$ cat src/rtl/entry_gate_controller_if.sv
// Signal bundle between the parking-lot entry barrier controller and its environment.
// fsm_state is a debug view of the controller state: 0 IDLE, 1 OPENING, 2 OPEN, 3 CLOSING.
interface entry_gate_controller_if #(
  parameter int CNT_W = 4
);
  // Handshake: req is a level sampled only while IDLE; grant or deny answers with
  // a one-cycle pulse the cycle after the sample; nothing is queued outside IDLE.
  logic             req;
  logic             sensorA;
  logic             sensorB;
  logic [CNT_W-1:0] car_count;
  logic             grant;
  logic             deny;
  logic             motor_open;
  logic             motor_close;
  logic             gate_up;
  logic             full;
  logic             timeout;
  logic [1:0]       fsm_state;

  modport master (
    output req, sensorA, sensorB, car_count,
    input  grant, deny, motor_open, motor_close, gate_up, full, timeout, fsm_state
  );

  modport slave (
    input  req, sensorA, sensorB, car_count,
    output grant, deny, motor_open, motor_close, gate_up, full, timeout, fsm_state
  );
endinterface

$ cat src/rtl/entry_gate_controller.sv
// Entry barrier sequencer: grants requests below capacity, opens the gate, closes it
// once car_count moves, reverses on obstruction and times out an unused opening.
module entry_gate_controller #(
  parameter int CNT_W          = 4,
  parameter int CAPACITY       = 9,
  parameter int TRAVEL_CYCLES  = 25_000_000,
  parameter int TIMEOUT_CYCLES = 250_000_000,
  parameter int TMR_W          = 28
) (
  input logic                  clk,
  input logic                  reset,
  entry_gate_controller_if.slave bus
);
  typedef enum logic [1:0] {
    IDLE    = 2'd0,
    OPENING = 2'd1,
    OPEN    = 2'd2,
    CLOSING = 2'd3
  } state_t;

  localparam logic [TMR_W-1:0] TRAVEL_LAST  = TMR_W'(TRAVEL_CYCLES - 1);
  localparam logic [TMR_W-1:0] TIMEOUT_LAST = TMR_W'(TIMEOUT_CYCLES - 1);
  localparam logic [CNT_W:0]   CAP_V        = (CNT_W + 1)'(CAPACITY);

  state_t           state;
  logic [TMR_W-1:0] timer;
  logic [CNT_W-1:0] count_snap;
  logic             grant;
  logic             deny;
  logic             motor_open;
  logic             motor_close;
  logic             gate_up;
  logic             full;
  logic             timeout;

  logic cap_hit;
  logic entry_seen;
  logic obstructed;

  // Any difference from the snapshot counts, including a wrap such as 15 -> 0.
  assign cap_hit    = {1'b0, bus.car_count} >= CAP_V;
  assign entry_seen = (bus.car_count != count_snap) && !bus.sensorA && !bus.sensorB;
  assign obstructed = bus.sensorA || bus.sensorB;

  // Motor and gate_up are set alongside each transition, so they track the next state.
  always_ff @(posedge clk or negedge reset) begin
    if (!reset) begin
      state       <= IDLE;
      timer       <= '0;
      count_snap  <= '0;
      grant       <= 1'b0;
      deny        <= 1'b0;
      motor_open  <= 1'b0;
      motor_close <= 1'b0;
      gate_up     <= 1'b0;
      full        <= 1'b0;
      timeout     <= 1'b0;
    end else begin
      full    <= cap_hit;
      grant   <= 1'b0;
      deny    <= 1'b0;
      timeout <= 1'b0;
      case (state)
        IDLE: begin
          motor_open  <= 1'b0;
          motor_close <= 1'b0;
          gate_up     <= 1'b0;
          timer       <= '0;
          if (bus.req && !full) begin
            state      <= OPENING;
            count_snap <= bus.car_count;
            grant      <= 1'b1;
            motor_open <= 1'b1;
          end else if (bus.req) begin
            deny <= 1'b1;
          end
        end
        OPENING: begin
          if (timer == TRAVEL_LAST) begin
            state      <= OPEN;
            timer      <= '0;
            motor_open <= 1'b0;
            gate_up    <= 1'b1;
          end else begin
            timer <= timer + TMR_W'(1);
          end
        end
        OPEN: begin
          // Entry is checked first so it wins over a simultaneous timeout.
          if (entry_seen) begin
            state       <= CLOSING;
            timer       <= '0;
            gate_up     <= 1'b0;
            motor_close <= 1'b1;
          end else if (timer == TIMEOUT_LAST) begin
            state       <= CLOSING;
            timer       <= '0;
            gate_up     <= 1'b0;
            motor_close <= 1'b1;
            timeout     <= 1'b1;
          end else begin
            timer <= timer + TMR_W'(1);
          end
        end
        CLOSING: begin
          if (obstructed) begin
            state       <= OPENING;
            timer       <= '0;
            motor_close <= 1'b0;
            motor_open  <= 1'b1;
          end else if (timer == TRAVEL_LAST) begin
            state       <= IDLE;
            timer       <= '0;
            motor_close <= 1'b0;
          end else begin
            timer <= timer + TMR_W'(1);
          end
        end
        default: begin
          state       <= IDLE;
          timer       <= '0;
          motor_open  <= 1'b0;
          motor_close <= 1'b0;
          gate_up     <= 1'b0;
        end
      endcase
    end
  end

  assign bus.grant       = grant;
  assign bus.deny        = deny;
  assign bus.motor_open  = motor_open;
  assign bus.motor_close = motor_close;
  assign bus.gate_up     = gate_up;
  assign bus.full        = full;
  assign bus.timeout     = timeout;
  assign bus.fsm_state   = state;
endmodule

$ cat src/flat_wrapper.sv
// flat-port wrapper written by rule: the top's interface ports become plain ports
module entry_gate_controller_flat 
#(
  parameter int CNT_W          = 4,
  parameter int CAPACITY       = 9,
  parameter int TRAVEL_CYCLES  = 25_000_000,
  parameter int TIMEOUT_CYCLES = 250_000_000,
  parameter int TMR_W          = 28
)
  (clk, reset, bus_req, bus_sensorA, bus_sensorB, bus_car_count, bus_grant, bus_deny, bus_motor_open, bus_motor_close, bus_gate_up, bus_full, bus_timeout, bus_fsm_state);
  entry_gate_controller_if #(.CNT_W(CNT_W)) bus_i ();
  input logic clk;
  input logic reset;
  input wire logic [$bits(bus_i.req)-1:0] bus_req;
  input wire logic [$bits(bus_i.sensorA)-1:0] bus_sensorA;
  input wire logic [$bits(bus_i.sensorB)-1:0] bus_sensorB;
  input wire logic [$bits(bus_i.car_count)-1:0] bus_car_count;
  output wire logic [$bits(bus_i.grant)-1:0] bus_grant;
  output wire logic [$bits(bus_i.deny)-1:0] bus_deny;
  output wire logic [$bits(bus_i.motor_open)-1:0] bus_motor_open;
  output wire logic [$bits(bus_i.motor_close)-1:0] bus_motor_close;
  output wire logic [$bits(bus_i.gate_up)-1:0] bus_gate_up;
  output wire logic [$bits(bus_i.full)-1:0] bus_full;
  output wire logic [$bits(bus_i.timeout)-1:0] bus_timeout;
  output wire logic [$bits(bus_i.fsm_state)-1:0] bus_fsm_state;
  assign bus_i.req = bus_req;
  assign bus_i.sensorA = bus_sensorA;
  assign bus_i.sensorB = bus_sensorB;
  assign bus_i.car_count = bus_car_count;
  assign bus_grant = bus_i.grant;
  assign bus_deny = bus_i.deny;
  assign bus_motor_open = bus_i.motor_open;
  assign bus_motor_close = bus_i.motor_close;
  assign bus_gate_up = bus_i.gate_up;
  assign bus_full = bus_i.full;
  assign bus_timeout = bus_i.timeout;
  assign bus_fsm_state = bus_i.fsm_state;
  entry_gate_controller #(.CNT_W(CNT_W), .CAPACITY(CAPACITY), .TRAVEL_CYCLES(TRAVEL_CYCLES), .TIMEOUT_CYCLES(TIMEOUT_CYCLES), .TMR_W(TMR_W)) u_core (.clk(clk), .reset(reset), .bus(bus_i));
endmodule
$ cat config.mk
export PLATFORM = ihp-sg13g2
export DESIGN_NAME = entry_gate_controller_flat
export DESIGN_NICKNAME = d
export VERILOG_FILES = /design/src/rtl/entry_gate_controller_if.sv /design/src/rtl/entry_gate_controller.sv /design/src/flat_wrapper.sv
export SDC_FILE = /design/constraint.sdc
export NUM_CORES = 1
export LEC_CHECK = 0
export ABC_AREA = 1
export BUFFER_PORTS_ARGS = -buffer_cell sg13g2_buf_4
export CORE_MARGIN = 20
export CORE_UTILIZATION = 60
export CTS_CLUSTER_DIAMETER = 40
export DETAILED_ROUTE_END_ITERATION = 10
export PLACE_DENSITY = 0.83
export RECOVER_POWER = 50
export SLEW_MARGIN = 20
export SYNTH_ARGS = -nofsm -noshare
export SYNTH_HDL_FRONTEND = slang
export SYNTH_SLANG_ARGS = --single-unit
$ cat constraint.sdc
create_clock -name clk -period 5.4 [get_ports clk]
set_input_delay 0.81 -clock clk [delete_from_list [all_inputs] [get_ports clk]]
set_output_delay 0.81 -clock clk [all_outputs]
set_load 0.01 [all_outputs]
After elaboration in Yosys (flattened, before gate mapping)
Cells that the tools add are included.
{"block": "op_classes", "n_mux": 31, "order_cmp": 1, "add_sub_neg": 1, "reduce_logical": 16, "n_eq_ne": 11}
{"op": "28-bit 2-to-1 mux", "count": 4}
{"op": "28-bit one-hot mux with 4 select lines", "count": 1}
{"op": "28-bit by 1-bit adder with 28-bit output, second input constant", "count": 1}
{"op": "28-bit by 25-bit == test with 1-bit output, second input constant", "count": 1}
{"op": "28-bit == test, second input constant", "count": 1}
{"op": "1-bit 2-to-1 mux", "count": 16}
{"op": "2-bit 2-to-1 mux", "count": 6}
{"op": "1-bit one-hot mux with 3 select lines", "count": 3}
{"op": "3-bit AND reduction", "count": 3}
{"op": "3-bit nonzero test", "count": 3}
{"op": "2-bit one-hot mux with 4 select lines", "count": 1}
{"op": "2-bit by 1-bit inequality test with 1-bit output, second input constant", "count": 3}
{"op": "3-bit by 1-bit inequality test with 1-bit output, second input constant", "count": 2}
{"op": "2-bit == test, second input constant", "count": 2}
{"op": "4-bit greater-or-equal comparator, second input constant", "count": 1}
{"op": "4-bit inequality test", "count": 1}
{"op": "4-bit AND reduction", "count": 1}
{"op": "1-bit logical AND", "count": 3}
{"op": "1-bit logical NOT", "count": 3}
{"op": "2-bit by 1-bit == test with 1-bit output, second input constant", "count": 1}
{"op": "2-bit logical NOT", "count": 1}
{"op": "2-bit AND reduction", "count": 1}
{"op": "1-bit logical OR", "count": 1}
{"block": "totals", "register_bits": 41, "out_inout_bits": 9}

Logic depth before layout (Yosys ltp)
Gate-level depths: netlist (run 1).
{"block": "logic_depth", "depth_word": 5, "ltp_mapped": 12, "mapped_depth_nobuf": 12}

Worst setup path after synthesis (run 1)
OpenSTA, ideal clock, no wires.
{"block": "synth_path", "kind": "register -> register", "start": "register u_core.timer[0]", "end": "register u_core.timer[27]", "arrival_ps": 1672, "period_less_slack_ps": 1797, "setup_slack_ps": 3603, "path_stages_with_launch": 11, "t_required_ps": 5274, "n_path_buf": 0, "cell_sequence": "dfrbpq_1 nand2_2 nor3_2 nand4_1 nor3_2 nand4_1 nor3_2 nand4_1 nor3_2 nand3_1 a21oi_1"}
{"block": "synth_between", "elab_chain_len": 4}
{"element": "start: declaration", "line_no": "entry_gate_controller.sv:26", "rtl": "logic [TMR_W-1:0] timer;"}
{"element": "start signal: assignment", "line_no": "entry_gate_controller.sv:85", "rtl": "timer <= timer + TMR_W'(1);"}
{"element": "start signal: assignment", "line_no": "entry_gate_controller.sv:102", "rtl": "timer <= timer + TMR_W'(1);"}
{"element": "start signal: assignment", "line_no": "entry_gate_controller.sv:116", "rtl": "timer <= timer + TMR_W'(1);"}
{"element": "28-bit by 1-bit adder with 28-bit output (tied with other cells)", "line_no": "entry_gate_controller.sv:85, entry_gate_controller.sv:102, entry_gate_controller.sv:116"}
{"element": "28-bit 2-to-1 mux, on equally long branches", "line_no": "entry_gate_controller.sv:79, entry_gate_controller.sv:111, entry_gate_controller.sv:95"}
{"element": "28-bit 2-to-1 mux, on equally long branches", "line_no": "entry_gate_controller.sv:106, entry_gate_controller.sv:90"}
{"element": "28-bit one-hot mux with 4 select lines (*)", "line_no": "entry_gate_controller.sv:63", "rtl": "case (state)"}
Every way passes the cells marked *; elsewhere a longest branch is shown, timed or not.
A chain may end at the register's enable or synchronous reset.

Worst setup path in the final report (run 1)
Ends and elaborated chain as after synthesis.

==> key figures, run 1 <==
Power and ir drop
  – PD cells: 196.7 nW/um^2
  – Power share of the combinational group: 0.196
  – P_sw: 0.1832 mW
  – Worst vdd ir: 3.449 mV
  – Leak pwr: 112.3 nW
  – Net Sw Frac: 0.2338
  – Pint: 0.6003 mW
  – Seq pwr share: 0.631
  – Clock Power Share: 0.173

Clock tree
  – Inserted Clock Buffers: 9
  – Root Buffer: buf_4
  – PostCTS Resize Cnt: 0
  – Clock transition at path regs: 0.04 ns
  – Longest Clk Path Bufs: 2
  – H-Tree Depth: 3
  – CTS tree: done
  – Number of hold buffers added after CTS: 0
  – Sinks on Clock Net: 41
  – Clock latency on the worst-skew pair: 0.22 ns
  – Post-CTS setup buffers: 0

Timing
  – Setup TNS: 0 ns
  – Max Fclk: 434.9 MHz
  – Slew @ Worst Pin: 0.4758 ns
  – Setup-failing EPs final: 0
  – Fin crit share: 0.4258
  – Max Slew Vio Count: 0
  – Setup ws final: 3.101 ns
  – RSZ-0062 raised after global routing: false
  – Slew HR: 0.8103
  – Fin crit period: 2.299 ns
  – Clk_skew: 0.009183 ns
  – Final hold violation count: 0
  – Hold Slack: 0.2860 ns
  – Pins over their fanout limit: 0

Place
  – Number of port buffers: 17
  – Gpl congestion: 0.4728
  – Pre-CTS setup slack: 3.148 ns
  – Placed Area: 3852 sq um
  – Final HPWL DP: 4390 microns
  – Cells after DPL: 249

Hold path
  – Min-Delay Path Class: reg2reg

Worst setup path
  – Most frequent CP cell: nor3_2
  – Crit path max fanout: 6
  – Internal reg-to-reg setup slack: 3.10 ns
  – Slowest cell on the critical path: nand4_1
  – Critical Path Start Type: flip-flop
  – Worst Path Arrival: 2.39 ns
  – Crit end category: flip-flop
  – WP data required: 5.49 ns
  – Crit path buffers/inverters: 0
  – Crit-path cells: nand2_2 -> nor3_2 -> nand4_1 -> nor3_2 -> nand4_1 -> nor3_2 -> nand4_1 -> nor3_2 -> nand3_1 -> a21oi_1
  – Critical path class: reg2reg
  – Worst path top cell family by delay: simple AND/OR/NAND/NOR gates
  – CP peak stage delay: 0.35 ns

Die
  – Tapcells: 0
  – Horiz. Die Dim: 117.2 microns
  – Num rows: 19
  – Core area: 5516 sq um
  – Die height: 117.2 microns
  – Initial core utilization: 0.6484
  – Top-level I/O count: 18
  – Die Area: 13740 sq um

GRT
  – Tot GR Track Use: 0.06109
  – Initial antenna violation count: 0
  – Grt total ovfl: 0
  – Vias in the first global route: 1649
  – First-pass GRT wire length: 9482 microns
  – Largest net degree at the start of global routing: 9

Finish
  – Register Area: 2009 sq um
  – ANT cells: 0
  – Fraction of layout cells with a size suffix above 1: 0.09434
  – Final design area excluding fillers: 3984 sq um
  – Fill cells: 266
  – Layout area overhead: 11.42%
  – Nets@finish: 269
  – Finished Layout Cells: 265
  – Area of the multi-input gates: 1364 sq um
  – Most common cell after layout, fill and taps aside: inv_1
  – Most frequent cells in the layout: inv_1 (43), dfrbpq_1 (41), nor2_1 (40)

Routing
  – Metal3 Routed Length: 2483 microns
  – DRC violations left: 0
  – Final WL: 5660 microns
  – Post-route ant nets: 0
  – DR vias/cell: 6.072
  – DR vias: 1609
  – Wire per inst: 21.36 microns
  – Initial DRC Count: 83
  – Metal4 routed WL: 96 microns
  – DRT Metal2 WL: 3080 microns
  – 1st-pass router iterations: 4

Logic synthesis
  – Yosys cell types: 21
  – Avg Inst Size Synth: 15.69 sq um
  – Yosys reg bits: 41
  – Post-Synthesis Cells: 228
  – Cell Area, Synth: 3576 sq um
  – Synth warn: 1
  – Register area share after synthesis: 0.5616
  – Syn Nets: 237

Outcome
  – Status: completed

Job
  – Maxcap violations: 0
==> power groups by stage <==
stage,registers [mW],logic (mW),clock network [mW]
2_1_floorplan,0.498,0.0975,0
3_3_place_gp,0.500,0.154,0
3_5_place_dp,0.500,0.156,0
4_1_cts,0.496,0.157,0.136
5_1_grt,0.498,0.175,0.146
6_report,0.494,0.154,0.135
==> sequential cells by signal (all words and copies together) (netlist names) <==
register                flops
u_core.bus.gate_up          1
u_core.bus.deny             1
u_core.count_snap           4
u_core.bus.grant            1
u_core.bus.motor_open       1
u_core.timer               28
u_core.bus.full             1
u_core.bus.timeout          1
u_core.bus.motor_close      1
u_core.bus.fsm_state        2
==> cell families after synthesis <==
| group | synth area share |
|---|---|
| compound gates | 0.05429 |
| buf+inv | 0.05682 |
| mux | 0.01522 |
| xor+xnor | 0.02029 |
| flops | 0.5616 |
| simple gates | 0.2917 |
==> metal layers <==
layer / part of all wire / global-route usage
Metal5: 0 / 0
Metal3: 0.44 / 0.09366
Metal2: 0.54 / 0.1590
Metal4: 0.017 / 0
==> layout make-up <==
type / count / share of cell area
clock inverter: 7 / 0.009563
inverter: 36 / 0.04918
clock buffer: 9 / 0.03279
sequential: 41 / 0.5041
timing repair buffer: 22 / 0.06193
multi-input combinational: 150 / 0.3424
==> cells in the mapped netlist <==
library cell | instances | area share
a21o_1 | 1 | 0.0036
a21oi_1 | 16 | 0.041
and2_1 | 3 | 0.0076
and3_1 | 1 | 0.0036
buf_1 | 1 | 0.0020
dfrbpq_1 | 41 | 0.56
inv_1 | 36 | 0.055
mux2_1 | 3 | 0.015
nand2_1 | 24 | 0.049
nand2_2 | 1 | 0.0030
nand2b_1 | 2 | 0.0051
nand3_1 | 5 | 0.013
nand4_1 | 6 | 0.018
nor2_1 | 40 | 0.081
nor2b_1 | 5 | 0.013
nor3_1 | 24 | 0.061
nor3_2 | 5 | 0.023
nor4_1 | 5 | 0.015
o21ai_1 | 4 | 0.010
xnor2_1 | 1 | 0.0041
xor2_1 | 4 | 0.016
==> worst paths after layout <==
| kind | start | endpoint | cells past startpoint |
|---|---|---|---|
| setup / recovery | u_core.timer[0] | u_core.timer[27] | 10 |
| hold / removal | u_core.timer[0] | u_core.timer[0] | 1 |
| setup reg to reg | u_core.timer[0] | u_core.timer[27] | 10 |
| hold reg to reg | u_core.timer[0] | u_core.timer[0] | 1 |
| max in group asynchronous | reset | u_core.timer[9] | 3 |
| min in group asynchronous | reset | u_core.bus.motor_open | 1 |
==> through the flow <==
step	utilization	power, mW
after floorplan	-	0.5951
after global placement	0.6984	0.6535
after detailed placement	0.6984	0.6563
after CTS	0.7289	0.7893
after global routing	0.7224	0.8195
final	0.7224	0.7836
Power figures use the tool's default switching activity.
==> run 2: changes to the inputs <==
--- a/config.mk
+++ b/config.mk
@@ -8,10 +8,10 @@
 export ABC_AREA = 1
 export BUFFER_PORTS_ARGS = -buffer_cell sg13g2_buf_4
 export CORE_MARGIN = 20
-export CORE_UTILIZATION = 60
+export CORE_UTILIZATION = 58
 export CTS_CLUSTER_DIAMETER = 40
 export DETAILED_ROUTE_END_ITERATION = 10
-export PLACE_DENSITY = 0.83
+export PLACE_DENSITY = 0.81
 export RECOVER_POWER = 50
 export SLEW_MARGIN = 20
 export SYNTH_ARGS = -nofsm -noshare
==> constraint.sdc (replaced) <==
create_clock -name clk -period 2.3 [get_ports clk]
set_input_delay 0.345 -clock clk [delete_from_list [all_inputs] [get_ports clk]]
set_output_delay 0.345 -clock clk [all_outputs]
set_load 0.01 [all_outputs]
==> run 2 against run 1 <==
  * Critical path depth is the same
  * Global-route usage shrank 0.29 points
  * Worst setup slack lost 2.8 ns
  * Routed wire length shrank 6.8%
  * Sequential share of layout area shrank 0.55 points
  * Register-to-register slack lost 2.8 ns
  * Utilization shrank 4.1 points
  * Sequential power grew 130%
  * Count of clock-buffer cells in the layout is the same
  * Via count shrank 2.8%
  * Clock skew shrank 0.0031 ns
==> key figures, run 2 (synthesis results as in run 1) <==
Routing
  – Wire per inst: 19.76 microns (-7.5%)
  – Post-route ant nets: 0 (unchanged)
  – DR vias/cell: 5.858 (-3.5%)
  – DR vias: 1564 (-2.8%)
  – DRC violations left: 0 (unchanged)
  – Initial DRC Count: 30 (-64%)
  – 1st-pass router iterations: 4 (unchanged)
  – Final WL: 5276 microns (-6.8%)

Finish
  – Final design area excluding fillers: 4028 sq um (+1.1%)
  – Most frequent cells in the layout: inv_1 (43), dfrbpq_1 (41), nor2_1 (40)
  – Final Util: 0.6810 (-0.04139)
  – Layout area overhead: 12.63%
  – Fill cells: 296 (+11%)
  – Fraction of layout cells with a size suffix above 1: 0.1049 (+0.01053)
  – Largest register FFs: 28 (unchanged)
  – ANT cells: 0 (unchanged)
  – Nets@finish: 271 (+0.74%)
  – Finished Layout Cells: 267 (+0.75%)
  – Most common cell after layout, fill and taps aside: inv_1
  – Most flops, register: u_core.timer

Die
  – Die height: 118.5 microns (+1.1%)
  – Initial core utilization: 0.6046 (-0.04375)
  – Tapcells: 0 (unchanged)
  – Core area: 5915 sq um (+7.2%)
  – Num rows: 20 (+1)
  – Top-level I/O count: 18 (unchanged)
  – Die Area: 14050 sq um (+2.3%)
  – Horiz. Die Dim: 118.5 microns (+1.1%)

Timing
  – Fin crit share: 0.8558 (+0.4300)
  – Clk_skew: 0.006051 ns (-0.003133 ns)
  – Max Slew Vio Count: 0 (unchanged)
  – RSZ-0062 raised after global routing: false
  – Setup ws final: 0.3318 ns (-2.769 ns)
  – Final hold violation count: 0 (unchanged)
  – Pins over their fanout limit: 0 (unchanged)
  – Max Fclk: 508.1 MHz (+17%)
  – Setup TNS: 0 ns (unchanged)
  – Fin crit period: 1.968 ns (-0.3310 ns)
  – Setup-failing EPs final: 0 (unchanged)
  – Hold Slack: 0.2770 ns (-0.009005 ns)
  – Slew @ Worst Pin: 0.4298 ns (-0.04598 ns)
  – Slew HR: 0.8286 (+0.01834)

Power and ir drop
  – Seq pwr share: 0.628 (-0.003)
  – Overall Power: 1.844 mW (+140%)
  – Worst vdd ir: 8.106 mV (+140%)
  – Clock Power Share: 0.173 (about the same)
  – Pint: 1.413 mW (+140%)
  – Leak pwr: 135.1 nW (+20%)
  – P_sw: 0.4309 mW (+140%)
  – Power share of the combinational group: 0.199 (+0.003)
  – Net Sw Frac: 0.2337 (about the same)
  – PD cells: 457.7 nW/um^2 (+130%)

GRT
  – Tot GR Track Use: 0.05817 (-0.002925)
  – Vias in the first global route: 1617 (-1.9%)
  – Busiest grt layer: Metal2
  – GRT Metal3 Usage: 0.09265 (-0.001007)
  – GR Layer Usage Metal2: 0.1469 (-0.01212)
  – First-pass GRT wire length: 9093 microns (-4.1%)
  – Metal4 GRT Util: 0 (unchanged)
  – Largest net degree at the start of global routing: 9 (unchanged)
  – Grt total ovfl: 0 (unchanged)
  – Initial antenna violation count: 0 (unchanged)

Worst setup path
  – Slowest cell on the critical path: nand4_1
  – CP peak stage delay: 0.24 ns (-0.11 ns)
  – Critical Path Start Type: flip-flop
  – Worst path top cell family by delay: simple AND/OR/NAND/NOR gates
  – Crit-path cells: nand2_2 -> nor3_2 -> nand4_1 -> nor3_2 -> nand4_1 -> nor3_2 -> nand4_1 -> nor3_2 -> nand3_1 -> a21oi_1
  – Crit path buffers/inverters: 0 (unchanged)
  – Worst Path Arrival: 2.07 ns (-0.32 ns)
  – WP data required: 2.40 ns (-3.09 ns)
  – Critical path depth: 10 (unchanged)
  – R2R depth: 10 (unchanged)
  – Most frequent CP cell: nor3_2
  – Critical path class: reg2reg
  – Crit path max fanout: 6 (unchanged)
  – Crit end category: flip-flop

Place
  – Cells after DPL: 251 (+0.80%)
  – Pre-CTS setup slack: 0.3570 ns (-2.791 ns)
  – Number of port buffers: 17 (unchanged)
  – Final HPWL DP: 4179 microns (-4.8%)
  – Placed Area: 3866 sq um (+0.38%)
  – Gpl congestion: 0.4630 (-2.1%)

Clock tree
  – Longest Clk Path Bufs: 2 (unchanged)
  – Inserted Clock Buffers: 9 (unchanged)
  – PostCTS Resize Cnt: 0 (unchanged)
  – Sinks on Clock Net: 41 (unchanged)
  – H-Tree Depth: 3 (unchanged)
  – CTS tree: done
  – Post-CTS setup buffers: 0 (unchanged)
  – Clock latency on the worst-skew pair: 0.23 ns (about the same)
  – Number of hold buffers added after CTS: 0 (unchanged)
  – Root Buffer: buf_4
  – Clock transition at path regs: 0.05 ns (about the same)

Job
  – Maxcap violations: 0 (unchanged)

Outcome
  – Status: completed

Hold path
  – Hold depth: 3 (+2)
  – Min-Delay Path Class: in2reg
## run 2: cell types whose count changed in the layout (fill, tap and decap cells not counted), sizes merged
cell	delta
dlygate4sd2	+1
buf	+1
## run 2: metal layers
layer   vias up  routed length [microns]
Metal1      844                        -
Metal2      703                     2894
Metal3       17                     2288
Metal4        0                       92
Metal5        -                        0
## run 2: worst reg2reg max path, stage delays in order (launching register included)
cell	delay [ns]
dfrbpq_1	0.21
nand2_2	0.08
nor3_2	0.13
nand4_1	0.20
nor3_2	0.15
nand4_1	0.23
nor3_2	0.19
nand4_1	0.24
nor3_2	0.22
nand3_1	0.11
a21oi_1	0.09
## run 2: worst paths after layout
| kind | from | end | slack [ns] |
|---|---|---|---|
| worst max-delay path | u_core.timer[0] | u_core.timer[27] | 0.33 |
| worst min-delay path | bus_req | u_core.bus.deny | 0.28 |
| worst max register to register | u_core.timer[0] | u_core.timer[27] | 0.33 |
| worst min register to register | u_core.timer[0] | u_core.timer[0] | 0.29 |
| max in group asynchronous | reset | u_core.timer[11] | 1.44 |
| min in group asynchronous | reset | u_core.timer[1] | 0.35 |
## run 2: cell type report
cell class	count	area, sq um	area share
Clock buffer	9	130.6	0.03243
Clock inverter	7	38.10	0.009459
Inverter	36	196.0	0.04865
Multi-Input combinational cell	150	1364	0.3387
Sequential cell	41	2009	0.4986
Timing Repair Buffer	24	290.3	0.07207
## run 2: power by group through the flow
| stage | Clock [mW] | Sequential, mW | Combinational [mW] |
|---|---|---|---|
| finish | 0.318 | 1.16 | 0.367 |
| global route | 0.355 | 1.17 | 0.415 |
| CTS | 0.325 | 1.16 | 0.374 |
| detailed placement | 0 | 1.17 | 0.371 |
| global placement | 0 | 1.17 | 0.365 |
| floorplan | 0 | 1.17 | 0.229 |
==> run 3: changes to the inputs <==
--- a/config.mk
+++ b/config.mk
@@ -12,7 +12,6 @@
 export CTS_CLUSTER_DIAMETER = 40
 export DETAILED_ROUTE_END_ITERATION = 10
 export PLACE_DENSITY = 0.81
-export RECOVER_POWER = 50
 export SLEW_MARGIN = 20
 export SYNTH_ARGS = -nofsm -noshare
 export SYNTH_HDL_FRONTEND = slang
==> run 3 against run 2 <==
  * Worst hold slack barely moved
  * Critical path depth did not move
  * Routed wire length rose by 0.21%
  * Non-clock buffer count did not move
  * Cell count did not move
  * Total power rose by 0.13%
  * Via count did not move
  * Clock power barely moved
==> key figures, run 3 (synthesis results as in run 1) <==
Outcome
  – Status: completed

Routing
  – DRC violations left: 0 (unchanged)
  – 1st-pass router iterations: 4 (unchanged)
  – Initial DRC Count: 48 (+60%)
  – DR vias/cell: 5.858 (unchanged)
  – Post-route ant nets: 0 (unchanged)
  – Wire per inst: 19.80 microns (+0.21%)
  – DR vias: 1564 (unchanged)
  – Final WL: 5287 microns (+0.21%)

Power and ir drop
  – Worst vdd ir: 8.105 mV (about the same)
  – PD cells: 457.5 nW/um^2 (about the same)
  – Overall Power: 1.846 mW (+0.13%)
  – Leak pwr: 135.5 nW (+0.25%)

Die
  – Tapcells: 0 (unchanged)
  – Core area: 5915 sq um (unchanged)
  – Initial core utilization: 0.6046 (unchanged)
  – Die height: 118.5 microns (unchanged)
  – Die Area: 14050 sq um (unchanged)
  – Top-level I/O count: 18 (unchanged)
  – Horiz. Die Dim: 118.5 microns (unchanged)
  – Num rows: 20 (unchanged)

Worst setup path
  – Internal reg-to-reg setup slack: 0.33 ns (about the same)
  – Crit path to: u_core.timer[27]
  – Most frequent CP cell: nor3_2
  – Slowest cell on the critical path: nand4_1
  – Crit path max fanout: 6 (unchanged)
  – Crit Reg-Reg Startpoint: u_core.timer[0]
  – Critical path class: reg2reg
  – Crit-path cells: nand2_2 -> nor3_2 -> nand4_1 -> nor3_2 -> nand4_1 -> nor3_2 -> nand4_1 -> nor3_2 -> nand3_1 -> a21oi_1
  – Worst Path Arrival: 2.07 ns (about the same)
  – WP data required: 2.40 ns (about the same)
  – Critical Path Start Type: flip-flop
  – R2R depth: 10 (unchanged)
  – Reg2reg end: u_core.timer[27]
  – Crit end category: flip-flop
  – Critical Path Source: u_core.timer[0]
  – CP peak stage delay: 0.24 ns (about the same)

Place
  – Gpl congestion: 0.4630 (unchanged)
  – Final HPWL DP: 4179 microns (unchanged)
  – Number of port buffers: 17 (unchanged)
  – Pre-CTS setup slack: 0.3570 ns (unchanged)

Finish
  – ANT cells: 0 (unchanged)
  – Largest register FFs: 28 (unchanged)
  – Nets@finish: 271 (unchanged)
  – Layout area overhead: 12.84%
  – Most frequent cells in the layout: inv_1 (43), dfrbpq_1 (41), nor2_1 (40)
  – Fill cells: 295 (-0.34%)
  – Most common cell after layout, fill and taps aside: inv_1
  – Most flops, register: u_core.timer
  – Fraction of layout cells with a size suffix above 1: 0.1199 (+0.01498)

Clock tree
  – Clock latency on the worst-skew pair: 0.23 ns (about the same)
  – Sinks on Clock Net: 41 (unchanged)
  – CTS tree: done
  – Longest Clk Path Bufs: 2 (unchanged)
  – Post-CTS setup buffers: 0 (unchanged)
  – H-Tree Depth: 3 (unchanged)
  – Number of hold buffers added after CTS: 0 (unchanged)
  – PostCTS Resize Cnt: 0 (unchanged)
  – Clock transition at path regs: 0.05 ns (about the same)
  – Root Buffer: buf_4
  – Inserted Clock Buffers: 9 (unchanged)

GRT
  – Initial antenna violation count: 0 (unchanged)
  – Tot GR Track Use: 0.05817 (unchanged)
  – First-pass GRT wire length: 9093 microns (unchanged)
  – Grt total ovfl: 0 (unchanged)
  – Vias in the first global route: 1617 (unchanged)
  – Largest net degree at the start of global routing: 9 (unchanged)

Timing
  – Setup-failing EPs final: 0 (unchanged)
  – Final hold violation count: 0 (unchanged)
  – Slew HR: 0.8287 (about the same)
  – RSZ-0062 raised after global routing: false
  – Setup TNS: 0 ns (unchanged)
  – Max Slew Vio Count: 0 (unchanged)
  – Fin crit period: 1.968 ns (-0.0001920 ns)
  – Clk_skew: 0.006051 ns (-0.0000003700 ns)
  – Pins over their fanout limit: 0 (unchanged)
  – Fin crit share: 0.8557 (about the same)
  – Slew @ Worst Pin: 0.4296 ns (-0.0002050 ns)
  – Max Fclk: 508.1 MHz (about the same)
  – Setup ws final: 0.3319 ns (+0.0001920 ns)

Hold path
  – Min-Delay Path Class: in2reg

Job
  – Maxcap violations: 0 (unchanged)
==> run 3: cell types whose count changed in the layout (fill, tap and decap cells not counted) <==
cell           change
buf_4              +4
dlygate4sd2_1      -3
buf_1              -1
==> run 3: metal layers <==
layer   track usage  wire (microns)  part of all wire  up-vias
Metal1            -               -                 -      844
Metal2       0.1469            2906              0.55      703
Metal5            0               0                 0        -
Metal4            0              92             0.017        0
Metal3      0.09265            2288              0.43       17
==> run 3: how the worst min path moves through the flow <==
stage | startpoint | to | slack [ns] | cells after the start
CTS | bus_req | u_core.bus.deny | 0.27 | 3
global placement | u_core.timer[0] | u_core.timer[0] | 0.27 | 1
detailed placement | u_core.timer[0] | u_core.timer[0] | 0.28 | 1
floorplan | u_core.timer[0] | u_core.timer[0] | 0.26 | 1
finish | bus_req | u_core.bus.deny | 0.28 | 3
global route | bus_req | u_core.bus.deny | 0.26 | 3
==> run 3: report_power, final <==
group          internal (mW)  switching (mW)
logic                  0.153           0.215
registers               1.11          0.0509
clock network          0.153           0.166
total                   1.41           0.432
==> run 3: metrics by stage <==
step / cell area [sq um] / std cells / hold WS [ns] / util
2_1_floorplan: 3576 / 228 / 0.2590 / -
3_3_place_gp: 3866 / 251 / 0.2693 / 0.6537
3_5_place_dp: 3866 / 251 / 0.2781 / 0.6537
4_1_cts: 4035 / 267 / 0.2665 / 0.6822
5_1_grt: 4035 / 267 / 0.2608 / 0.6822
6_report: 4035 / 267 / 0.2767 / 0.6822
==> run 3: final cells by class <==
cell class,count,area (sq um),area share
flip-flops and latches,41,2009,0.4978
multi-input cells,150,1364,0.3381
repair buffers,24,297.6,0.07374
inverters,36,196.0,0.04856
clock buffers,9,130.6,0.03237
clock inverters,7,38.10,0.009442
==> run 3: critical path: cells and delay by family (launching register included) <==
| kind | cells | cell delay [ns] |
|---|---|---|
| and+or+nand+nor | 9 | 1.54 |
| AOI/OAI and AO/OA | 1 | 0.09 |
| DFF | 1 | 0.21 |
